==> src/rtl/regfile_read.sv <==
// regfile_read: 8 x 8-bit register file read stage with a pending-write
// scoreboard for RAW/WAW hazard detection.
//
// Optional feature: define REGFILE_BYPASS_EN to forward a same-cycle
// writeback onto the operand path. That resolves a RAW hazard on the
// written register in the writeback cycle itself. WAW detection is
// identical in both builds.
//
// Handshake: rd_valid is the decode-side valid, and ~stall is this
// stage's ready. An instruction is accepted on a rising edge where
// rd_valid=1 and stall=0. stall is combinational, so decode must hold
// rs_addr/rt_addr/dest_en/dest_addr steady while stalled. Accepted
// operands appear on op_a/op_b with an op_valid pulse exactly one cycle
// later. op_a/op_b hold their values between pulses.

module regfile_read (
  input  logic       clk,
  input  logic       reset,
  input  logic       wb_en,
  input  logic [2:0] wb_addr,
  input  logic [7:0] wb_data,
  input  logic       rd_valid,
  input  logic [2:0] rs_addr,
  input  logic [2:0] rt_addr,
  input  logic       dest_en,
  input  logic [2:0] dest_addr,
  output logic       stall,
  output logic       op_valid,
  output logic [7:0] op_a,
  output logic [7:0] op_b,
  output logic [7:0] pending
);

  // Architectural state
  logic [7:0] r_regs [8];
  logic [7:0] r_pending;
  logic       r_op_valid;
  logic [7:0] r_op_a;
  logic [7:0] r_op_b;

  // Combinational helpers
  logic       w_wb_write;
  logic       w_rs_byp;
  logic       w_rt_byp;
  logic [7:0] w_rs_val;
  logic [7:0] w_rt_val;
  logic       w_raw_a;
  logic       w_raw_b;
  logic       w_waw;
  logic       w_stall;
  logic       w_accept;
  logic [7:0] w_clr_mask;
  logic [7:0] w_set_mask;
  logic [7:0] w_pending_nxt;

  // R0 is hardwired to zero, so a writeback to it is a no-op
  assign w_wb_write = wb_en && (wb_addr != 3'd0);

`ifdef REGFILE_BYPASS_EN
  // Same-cycle writeback to a source register supplies that source directly
  assign w_rs_byp = w_wb_write && (wb_addr == rs_addr);
  assign w_rt_byp = w_wb_write && (wb_addr == rt_addr);
`else
  // Without forwarding the array is the only operand source; a dependent
  // instruction waits until the pending bit has been cleared
  assign w_rs_byp = 1'b0;
  assign w_rt_byp = 1'b0;
`endif

  // Operand select and hazard detection
  always_comb begin
    w_rs_val = 8'h00;
    w_rt_val = 8'h00;
    w_raw_a  = 1'b0;
    w_raw_b  = 1'b0;
    w_waw    = 1'b0;
    if (rs_addr != 3'd0) begin
      w_rs_val = w_rs_byp ? wb_data : r_regs[rs_addr];
      w_raw_a  = r_pending[rs_addr] && !w_rs_byp;
    end
    if (rt_addr != 3'd0) begin
      w_rt_val = w_rt_byp ? wb_data : r_regs[rt_addr];
      w_raw_b  = r_pending[rt_addr] && !w_rt_byp;
    end
    if (dest_en && (dest_addr != 3'd0)) begin
      w_waw = r_pending[dest_addr];
    end
  end

  assign w_stall  = rd_valid && (w_raw_a || w_raw_b || w_waw);
  assign w_accept = rd_valid && !w_stall;

  // Scoreboard update: clear on writeback, then set on accept so set wins
  always_comb begin
    w_clr_mask = 8'h00;
    w_set_mask = 8'h00;
    if (wb_en) begin
      w_clr_mask = 8'h01 << wb_addr;
    end
    if (w_accept && dest_en && (dest_addr != 3'd0)) begin
      w_set_mask = 8'h01 << dest_addr;
    end
    w_pending_nxt = ((r_pending & ~w_clr_mask) | w_set_mask) & 8'hFE;
  end

  // Register array write port
  always_ff @(posedge clk or posedge reset) begin
    if (reset) begin
      for (int i = 0; i < 8; i++) begin
        r_regs[i] <= 8'h00;
      end
    end else if (w_wb_write) begin
      r_regs[wb_addr] <= wb_data;
    end
  end

  // Pending-write scoreboard
  always_ff @(posedge clk or posedge reset) begin
    if (reset) begin
      r_pending <= 8'h00;
    end else begin
      r_pending <= w_pending_nxt;
    end
  end

  // Operand output registers: load on accept, hold otherwise
  always_ff @(posedge clk or posedge reset) begin
    if (reset) begin
      r_op_valid <= 1'b0;
      r_op_a     <= 8'h00;
      r_op_b     <= 8'h00;
    end else begin
      r_op_valid <= w_accept;
      if (w_accept) begin
        r_op_a <= w_rs_val;
        r_op_b <= w_rt_val;
      end
    end
  end

  assign stall    = w_stall;
  assign op_valid = r_op_valid;
  assign op_a     = r_op_a;
  assign op_b     = r_op_b;
  assign pending  = r_pending;

endmodule

==> config.mk <==
export PLATFORM = ihp-sg13g2
export DESIGN_NAME = regfile_read
export DESIGN_NICKNAME = d
export VERILOG_FILES = /design/src/rtl/regfile_read.sv
export SDC_FILE = /design/constraint.sdc
export NUM_CORES = 1
export LEC_CHECK = 0
export ABC_CLOCK_PERIOD_IN_PS = 2100
export BUFFER_PORTS_ARGS = -buffer_cell sg13g2_buf_2
export CAP_MARGIN = 20
export CORE_ASPECT_RATIO = 0.7
export CORE_MARGIN = 20
export CORE_UTILIZATION = 50
export DETAILED_ROUTE_END_ITERATION = 10
export HOLD_SLACK_MARGIN = 0.02
export MAX_ROUTING_LAYER = Metal4
export PLACE_DENSITY = 0.75
export SLEW_MARGIN = 40
export SYNTH_ARGS = -nofsm -noshare
export SYNTH_HDL_FRONTEND = slang
export SYNTH_SLANG_ARGS = --single-unit
==> constraint.sdc <==
create_clock -name clk -period 2.1 [get_ports clk]
set_input_delay 0.42 -clock clk [delete_from_list [all_inputs] [get_ports clk]]
set_output_delay 0.42 -clock clk [all_outputs]
set_load 0.1 [all_outputs]
==> impl_metrics.tcl, run 1 <==
set metrics [dict create \
    drt_iter0_markers 128 \
    antenna_cells 0 \
    synth_cell_type_count 28 \
    hpwl_um 11300 \
    min_to "op_a[1]$_DFFE_PP0P_" \
    syn_area_mm2 0.00776 \
    cp_cell_sequence "buf_2 -> mux2_1 -> a221oi_1 -> or4_1 -> nand3_1 -> and2_1 -> buf_16" \
    grt_pass1_vias 3147 \
    cp-start-kind "input pin" \
    synth.top_cell.area_share_pct 50.5 \
    cts_tree "built" \
    min_period_ns 1.79 \
    arrival_ns 1.37 \
    critical_path.endpoint_type "output pin" \
    min_path_type "flop to flop" \
    routedWlPerCell_um 34.6 \
    drv_slew 0 \
    cts_root_buf "buf_8" \
    wl_um 14300 \
    metal2_length_um 6330 \
    clock_skew_ns 0.0162 \
    hold_ws_ns 0.314 \
    dp_cells 397 \
    die_area_mm2 0.0272 \
    synth.most_common_cell "mux2_1" \
    crit_buf_inv 2 \
    regToRegEndpoint "op_b[4]$_DFFE_PP0P_" \
    ys_top_cells_by_count "mux2_1, dfrbpq_1, nand2_1, o21ai_1, buf_1" \
    cts_buffers 17 \
    synth_nets 368 \
    drive_gt1_share_pct 17.1 \
    relSlewSlack_pct 81.9 \
    fill_cells 680 \
    cts.sinks 80 \
    synth.yosys.seq_area_share_pct 50.5 \
    finalCritPeriodShare_pct 85.0 \
    io_buffers 49 \
    coreArea_mm2 0.0146 \
    pre_cts_ws_ns 0.280 \
    synth-main-ff-cell "dfrbpq_1" \
    place.gp.congestion 0.598 \
    worstMarginPinSlew_ns 0.454 \
    area_growth_pct 14.0 \
    crit_type "input pin to output pin" \
    htree_levels 4 \
    path_clk_slew_ns 0.03 \
    via_per_inst 6.78 \
    drv_fanout 1 \
    io_pins 51 \
    whs_path_depth 1 \
    die_w_um 189 \
    syn_area_per_cell_um2 22.6 \
    ant_nets 0 \
    overflow 0 \
    setup_viol 0 \
    ctsHoldBuffers 0 \
    required_ns 1.68 \
    yosys.area.top_type "dfrbpq_1" \
    num_tap_cells 0 \
    hold_viol 0 \
    setup_slack_ns 0.314 \
    ys_seq_elements 80 \
    ctsResizeCount 0 \
    fmax_mhz 560 \
    firstDrtPassIters 4 \
    p_leak_nw 434 \
    multi_input_area_mm2 0.00337 \
    status "finished, violations left" \
    worstHoldStart "op_a[1]$_DFFE_PP0P_" \
    yosysWarnings 1 \
    ff2ff_path_depth 7 \
    vias 2807 \
    tns_ns 0 \
    rr_startpoint "pending[4]$_DFF_PP0_" \
    max-vdd-ir-drop_uv 9910 \
    violations "max-fanout violations" \
    wl_metal4_um 241 \
    nNetsFinal 441 \
    dieHeight_um 144 \
    grt_usage_pct 9.93 \
    cap_violations 0 \
    slowest_stage "mux2_1" \
    cts_setup_buffers 0 \
    rows 26 \
    cts_buffer_depth 2 \
    clock_latency_ns 0.30 \
    power_density_mw_per_mm2 648 \
    critPathMaxStageDelay_ns 0.18 \
    dr_wl_metal3_um 7740 \
    power_mw 5.73 \
    rsz0062_at_grt "no" \
    seq_area_mm2 0.00392 \
    critPathTopFamily "simple AND/OR/NAND/NOR gates" \
    grt_start_max_net_pins 17 \
    ys_top_cells_by_area "dfrbpq_1, mux2_1, mux4_1, o21ai_1, nand2_1" \
    netlist_instances 343 \
    antenna_found_initial 0 \
    drc 0 \
    grt_pass1_wl_um 22000 \
    path_max_fanout 8 \
    initial_core_util_pct 53.2 \
    layoutNonFillerInstCount 414 \
    ff2ff_setup_slack_ns 0.61 \
]
-- how the worst max path moves through the flow --
stage	cells past startpoint	slack, ns	to	startpoint
global placement	9	0.32	op_a[0]$_DFFE_PP0P_	rs_addr[1]
floorplan	1	0.08	op_a[0]$_DFFE_PP0P_	reset
finish	7	0.31	stall	dest_addr[0]
detailed placement	9	0.28	op_b[4]$_DFFE_PP0P_	rs_addr[1]
CTS	7	0.33	stall	dest_addr[0]
global route	7	0.20	stall	dest_addr[0]
-- power breakdown --
group	internal, mW	switching, mW
clock network	1.14	0.485
logic	0.476	0.862
registers	2.58	0.194
total	4.19	1.54
-- layout by cell type, fill, tap and decap left out, types with 2 or more instances in the layout --
master	count
mux2_1	89
dfrbpq_1	80
buf_2	49
buf_1	41
nand2_1	31
o21ai_1	26
mux4_1	17
buf_16	17
a22oi_1	16
nor2b_1	12
nand2b_1	8
nand4_1	4
mux2_2	3
inv_1	3
or3_1	2
and4_1	2
nor3_1	2
a221oi_1	2
and2_1	2
-- routing by layer --
layer	vias to the layer above	GRT usage, %	share of wire (%)
Metal5	-	-	0
Metal4	0	0	1.7
Metal3	57	13.8	54
Metal2	1288	14.8	44
Metal1	1462	-	-
-- flip-flops by register name, indices dropped and copies added (netlist names) --
signal,count
r_regs,56
pending,7
op_b,8
op_a,8
op_valid,1
-- stage by stage --
stage               instance area (um^2)  util, %
global route                        8850     60.7
floorplan                           7760        -
finish                              8850     60.7
global placement                    8100     55.5
CTS                                 8850     60.7
detailed placement                  8100     55.5
-- logic make-up (layout without fill, tap and decap cells) --
group,count (synthesis),count (layout),share of synthesized area (%)
AOI/OAI and AO/OA,45,45,5.77
buffers and inverters,40,111,6.03
DFF,80,80,50.5
muxes,109,109,29.9
other,1,1,0.0935
and+or+nand+nor,68,68,7.67
-- worst register-to-register path, stage by stage (launching register included) --
cell,delay [ns]
dfrbpq_1,0.24
mux2_2,0.14
o21ai_1,0.06
or4_1,0.23
nand4_1,0.06
buf_1,0.19
buf_1,0.25
mux2_1,0.21
-- final cells by class --
class	count	share of cell area, %
clock buffer	17	8.47
multi-input combinational	222	38.1
sequential	80	44.3
inverter	3	0.185
timing repair buffer	91	8.90
tie	1	0.0821
Power figures use the tool's default switching activity.
==> inputs of run 2 (changes only) <==
--- a/config.mk
+++ b/config.mk
@@ -8,13 +8,15 @@
 export ABC_CLOCK_PERIOD_IN_PS = 2100
 export BUFFER_PORTS_ARGS = -buffer_cell sg13g2_buf_2
 export CAP_MARGIN = 20
+export CELL_PAD_IN_SITES_DETAIL_PLACEMENT = 1
+export CELL_PAD_IN_SITES_GLOBAL_PLACEMENT = 1
 export CORE_ASPECT_RATIO = 0.7
 export CORE_MARGIN = 20
-export CORE_UTILIZATION = 50
+export CORE_UTILIZATION = 44
 export DETAILED_ROUTE_END_ITERATION = 10
 export HOLD_SLACK_MARGIN = 0.02
 export MAX_ROUTING_LAYER = Metal4
-export PLACE_DENSITY = 0.75
+export PLACE_DENSITY_LB_ADDON = 0.1
 export SLEW_MARGIN = 40
 export SYNTH_ARGS = -nofsm -noshare
 export SYNTH_HDL_FRONTEND = slang
==> run 2 against run 1 <==
The flow still finishes with violations (max-fanout violations). Flip-flop and latch count did not move. Power fell by 0.15%. First-iteration DRC count fell by 4.7%. Via count rose by 1.7%. Critical path type unchanged. Largest cell class unchanged.
==> impl_metrics.tcl, run 2 (synthesized netlist as in run 1, its figures left out) <==
set metrics [dict create \
    status "finished, violations left" \
    violations "max-fanout violations" \
    hpwl_um 12100 \
    clock_latency_ns 0.30 \
    critPathMaxStageDelay_ns 0.22 \
    ctsHoldBuffers 0 \
    path_max_fanout 7 \
    cp-start-kind "input pin" \
    finalCritPeriodShare_pct 85.5 \
    drv_fanout 1 \
    worstHoldStart "op_a[6]$_DFFE_PP0P_" \
    min_to "op_a[6]$_DFFE_PP0P_" \
    initial_core_util_pct 46.3 \
    overflow 0 \
    p_leak_nw 535 \
    clock_skew_ns 0.00521 \
    top_register "r_regs" \
    cts_setup_buffers 0 \
    io_pins 51 \
    power_density_mw_per_mm2 647 \
    dp_cells 397 \
    via_per_inst 6.90 \
    antenna_found_initial 0 \
    grt_start_max_net_pins 17 \
    path_clk_slew_ns 0.03 \
    io_buffers 49 \
    dieHeight_um 151 \
    cts_root_buf "buf_8" \
    area_growth_pct 14.1 \
    grt_usage_pct 10.3 \
    setup_slack_ns 0.305 \
    drt_iter0_markers 122 \
    coreArea_mm2 0.0168 \
    slowest_stage "buf_1" \
    fill_cells 982 \
    setup_viol 0 \
    drc 0 \
    arrival_ns 1.38 \
    whs_path_depth 1 \
    die_area_mm2 0.0300 \
    htree_levels 4 \
    rr_startpoint "pending[4]$_DFF_PP0_" \
    cp_cell_sequence "buf_2 -> buf_1 -> a221oi_1 -> or3_1 -> nand3_1 -> and2_1 -> buf_16" \
    cts_tree "built" \
    drv_slew 0 \
    min_period_ns 1.80 \
    die_w_um 199 \
    ant_nets 0 \
    max-vdd-ir-drop_uv 7910 \
    seqPwrFrac_pct 48.4 \
    wl_um 16000 \
    power.share.clock_pct 28.3 \
    worstMarginPinSlew_ns 0.518 \
    dr_wl_metal3_um 8400 \
    vias 2855 \
    required_ns 1.68 \
    num_tap_cells 0 \
    fmax_mhz 557 \
    firstDrtPassIters 4 \
    cts_buffers 17 \
    grt_pass1_vias 3246 \
    ff2ff_path_depth 7 \
    nNetsFinal 441 \
    crit_type "input pin to output pin" \
    min_path_type "flop to flop" \
    tns_ns 0 \
    cap_violations 0 \
    layoutNonFillerInstCount 414 \
    largest_register_ffs 56 \
    critical_path.endpoint_type "output pin" \
    power_switching_share_pct 26.8 \
    startpoint "rs_addr[2]" \
    ctsResizeCount 0 \
    pre_cts_ws_ns 0.286 \
    rsz0062_at_grt "no" \
    ff2ff_setup_slack_ns 0.63 \
    p_int_mw 4.19 \
    relSlewSlack_pct 79.3 \
    cts_buffer_depth 2 \
    drive_gt1_share_pct 17.6 \
    regToRegEndpoint "op_b[4]$_DFFE_PP0P_" \
    place.gp.congestion 0.585 \
    antenna_cells 0 \
    wl_metal4_um 38 \
    metal2_length_um 7520 \
    rows 28 \
    grt_pass1_wl_um 24100 \
    mostFrequentLayoutCell "mux2_1" \
    hold_viol 0 \
    routedWlPerCell_um 38.5 \
    cts.sinks 80 \
    mostFrequentLayoutCells "mux2_1, dfrbpq_1, buf_2" \
    combPwrFrac_pct 23.3 \
    hold_ws_ns 0.316 \
    p_sw_mw 1.53 \
]
==> run 2: cell types whose count changed in the layout (fill, tap and decap cells not counted) <==
cell,previous run,this run
buf_4,0,1
buf_1,41,39
buf_2,49,50
==> run 2: stage by stage <==
stage	utilization [%]	total power [mW]	instance area, um^2
after floorplan	-	3.84	7760
after global placement	48.3	4.12	8100
after detailed placement	48.3	4.14	8100
after CTS	52.8	5.77	8850
after global routing	52.8	5.91	8850
final	52.8	5.73	8850
==> run 2: layout make-up <==
| class | instances | area (um^2) | area share, % |
|---|---|---|---|
| clock buffers | 17 | 749 | 8.46 |
| inverters | 3 | 16.3 | 0.184 |
| multi-input cells | 222 | 3370 | 38.0 |
| flip-flops and latches | 80 | 3920 | 44.3 |
| tie cells | 1 | 7.26 | 0.0820 |
| repair buffers | 91 | 797 | 9.00 |
==> run 2: per-layer routing <==
metal | up-vias | share of wire (%) | track usage [%]
Metal1 | 1465 | - | -
Metal2 | 1374 | 47 | 15.9
Metal3 | 16 | 53 | 13.9
Metal4 | 0 | 0.24 | 0
Metal5 | - | 0 | -
==> run 2: worst max-delay path by stage <==
stage | end | slack (ns) | cells past startpoint
floorplan | op_a[0]$_DFFE_PP0P_ | 0.08 | 1
global placement | op_a[0]$_DFFE_PP0P_ | 0.32 | 8
detailed placement | op_b[7]$_DFFE_PP0P_ | 0.29 | 8
CTS | stall | 0.31 | 7
global route | stall | 0.22 | 7
finish | stall | 0.30 | 7
==> run 2: power groups by stage <==
| stage | registers, mW | logic [mW] | clock network, mW |
|---|---|---|---|
| 4_1_cts | 2.78 | 1.35 | 1.64 |
| 6_report | 2.77 | 1.34 | 1.62 |
| 5_1_grt | 2.81 | 1.41 | 1.69 |
| 3_5_place_dp | 2.79 | 1.34 | 0 |
| 3_3_place_gp | 2.79 | 1.33 | 0 |
| 2_1_floorplan | 3.29 | 0.543 | 0 |
==> run 2: critical path, delay by kind of cell <==
family                 cells  cell delay, ns
buffers and inverters      3            0.41
and+or+nand+nor            3            0.41
AOI/OAI and AO/OA          1            0.14
==> inputs of run 3 (changes only) <==
--- a/config.mk
+++ b/config.mk
@@ -5,14 +5,14 @@
 export SDC_FILE = /design/constraint.sdc
 export NUM_CORES = 1
 export LEC_CHECK = 0
-export ABC_CLOCK_PERIOD_IN_PS = 2100
+export ABC_CLOCK_PERIOD_IN_PS = 2200
 export BUFFER_PORTS_ARGS = -buffer_cell sg13g2_buf_2
 export CAP_MARGIN = 20
 export CELL_PAD_IN_SITES_DETAIL_PLACEMENT = 1
 export CELL_PAD_IN_SITES_GLOBAL_PLACEMENT = 1
 export CORE_ASPECT_RATIO = 0.7
 export CORE_MARGIN = 20
-export CORE_UTILIZATION = 44
+export CORE_UTILIZATION = 40
 export DETAILED_ROUTE_END_ITERATION = 10
 export HOLD_SLACK_MARGIN = 0.02
 export MAX_ROUTING_LAYER = Metal4
==> constraint.sdc (replaced) <==
create_clock -name clk -period 2.2 [get_ports clk]
set_input_delay 0.44 -clock clk [delete_from_list [all_inputs] [get_ports clk]]
set_output_delay 0.44 -clock clk [all_outputs]
set_load 0.1 [all_outputs]
==> run 3 against run 2 <==
The flow still finishes with violations (max-fanout violations). Cell area down 0.12%. Die area up 7.6%. Largest cell class unchanged. Via count down 0.25%. Power down 4.5%. Routed wire length down 2.2%. Clock skew down 0.0045 ns. Combinational power down 4%. Non-clock buffer count unchanged. Global-route usage down 0.93 points.
==> impl_metrics.tcl, run 3 (synthesized netlist as in run 1, its figures left out) <==
set metrics [dict create \
    drive_gt1_share_pct 16.9 \
    nNetsFinal 441 \
    routedWlPerCell_um 37.7 \
    critical_path.endpoint_type "output pin" \
    cp-start-kind "input pin" \
    hpwl_um 12400 \
    grt_pass1_vias 3293 \
    status "finished, violations left" \
    coreArea_mm2 0.0188 \
    violations "max-fanout violations" \
    cts_buffer_depth 2 \
    finalCritPeriodShare_pct 83.1 \
    hold_viol 0 \
    fill_cells 1162 \
    io_buffers 49 \
    dieHeight_um 157 \
    area_growth_pct 14.0 \
    grt_start_max_net_pins 17 \
    vias 2848 \
    rows 30 \
    cts_buffers 17 \
    grt_usage_pct 9.41 \
    cts_root_buf "buf_8" \
    io_pins 51 \
    tns_ns 0 \
    ant_nets 0 \
    htree_levels 4 \
    ctsHoldBuffers 0 \
    place.gp.congestion 0.598 \
    wl_um 15600 \
    fin_util_pct 47.0 \
    ctsResizeCount 0 \
    worstHoldStart "op_a[4]$_DFFE_PP0P_" \
    initial_core_util_pct 41.2 \
    arrival_ns 1.39 \
    antenna_cells 0 \
    power_density_mw_per_mm2 618 \
    p_leak_nw 661 \
    hold_ws_ns 0.316 \
    drv_fanout 1 \
    crit_type "input pin to output pin" \
    cap_violations 0 \
    relSlewSlack_pct 83.8 \
    startpoint "dest_addr[0]" \
    max-vdd-ir-drop_uv 33900 \
    grt_pass1_wl_um 23700 \
    power_mw 5.47 \
    wl_metal4_um 51 \
    dr_wl_metal3_um 8720 \
    cts.sinks 80 \
    firstDrtPassIters 4 \
    rsz0062_at_grt "no" \
    path_clk_slew_ns 0.03 \
    metal2_length_um 6830 \
    num_tap_cells 0 \
    drt_iter0_markers 112 \
    setup_viol 0 \
    cts_tree "built" \
    min_period_ns 1.83 \
    pre_cts_ws_ns 0.378 \
    antenna_found_initial 0 \
    fmax_mhz 547 \
    top_register "r_regs" \
    setup_slack_ns 0.371 \
    cts_setup_buffers 0 \
    drv_slew 0 \
    required_ns 1.76 \
    mostFrequentLayoutCell "mux2_1" \
    path_max_fanout 8 \
    drc 0 \
    overflow 0 \
    die_area_mm2 0.0323 \
    via_per_inst 6.88 \
    rr_startpoint "pending[3]$_DFF_PP0_" \
    mostFrequentLayoutCells "mux2_1, dfrbpq_1, buf_2" \
    die_w_um 206 \
    worstMarginPinSlew_ns 0.406 \
    min_path_type "flop to flop" \
    clock_latency_ns 0.29 \
    clock_skew_ns 0.000748 \
    largest_register_ffs 56 \
]
## run 3: cell count changes in the layout (fill, tap and decap cells not counted)
cell | before | now
buf_2 | 50 | 48
buf_4 | 1 | 0
buf_1 | 39 | 42
## run 3: metrics by stage
| stage | cells | instance area (um^2) |
|---|---|---|
| 2_1_floorplan | 343 | 7760 |
| 3_3_place_gp | 397 | 8090 |
| 3_5_place_dp | 397 | 8090 |
| 4_1_cts | 414 | 8840 |
| 5_1_grt | 414 | 8840 |
| 6_report | 414 | 8840 |
## run 3: final timing paths
kind | endpoint | slack (ns) | cells past startpoint
max reg2reg | op_b[2]$_DFFE_PP0P_ | 0.79 | 6
min | op_a[4]$_DFFE_PP0P_ | 0.32 | 1
min in group asynchronous | r_regs[55]$_DFFE_PP0P_ | 0.65 | 3
max | stall | 0.37 | 7
min reg2reg | op_a[4]$_DFFE_PP0P_ | 0.32 | 1
max in group asynchronous | op_a[6]$_DFFE_PP0P_ | 1.21 | 4
## run 3: per-layer routing
| metal | vias up | track usage, % | part of all wire, % |
|---|---|---|---|
| Metal1 | 1469 | - | - |
| Metal2 | 1365 | 13.4 | 44 |
| Metal3 | 14 | 13.5 | 56 |
| Metal4 | 0 | 0 | 0.33 |
| Metal5 | - | - | 0 |
## run 3: cell type report
cell class	count	area, um^2	share of cell area [%]
clock buffers	17	749	8.47
inverters	3	16.3	0.185
multi-input cells	222	3370	38.1
flip-flops and latches	80	3920	44.3
tie cells	1	7.26	0.0821
repair buffers	91	786	8.88
## run 3: report_power, final
part           internal [mW]  switching, mW  total [mW]
clock                   1.09          0.456        1.54
combinational          0.454          0.825        1.28
sequential              2.46          0.182        2.64
total                   4.00           1.46        5.47
## run 3: critical path, cell delays in order
cell,delay [ns]
buf_2,0.10
mux2_1,0.18
a221oi_1,0.16
or4_1,0.13
nand3_1,0.12
and2_1,0.15
buf_16,0.10
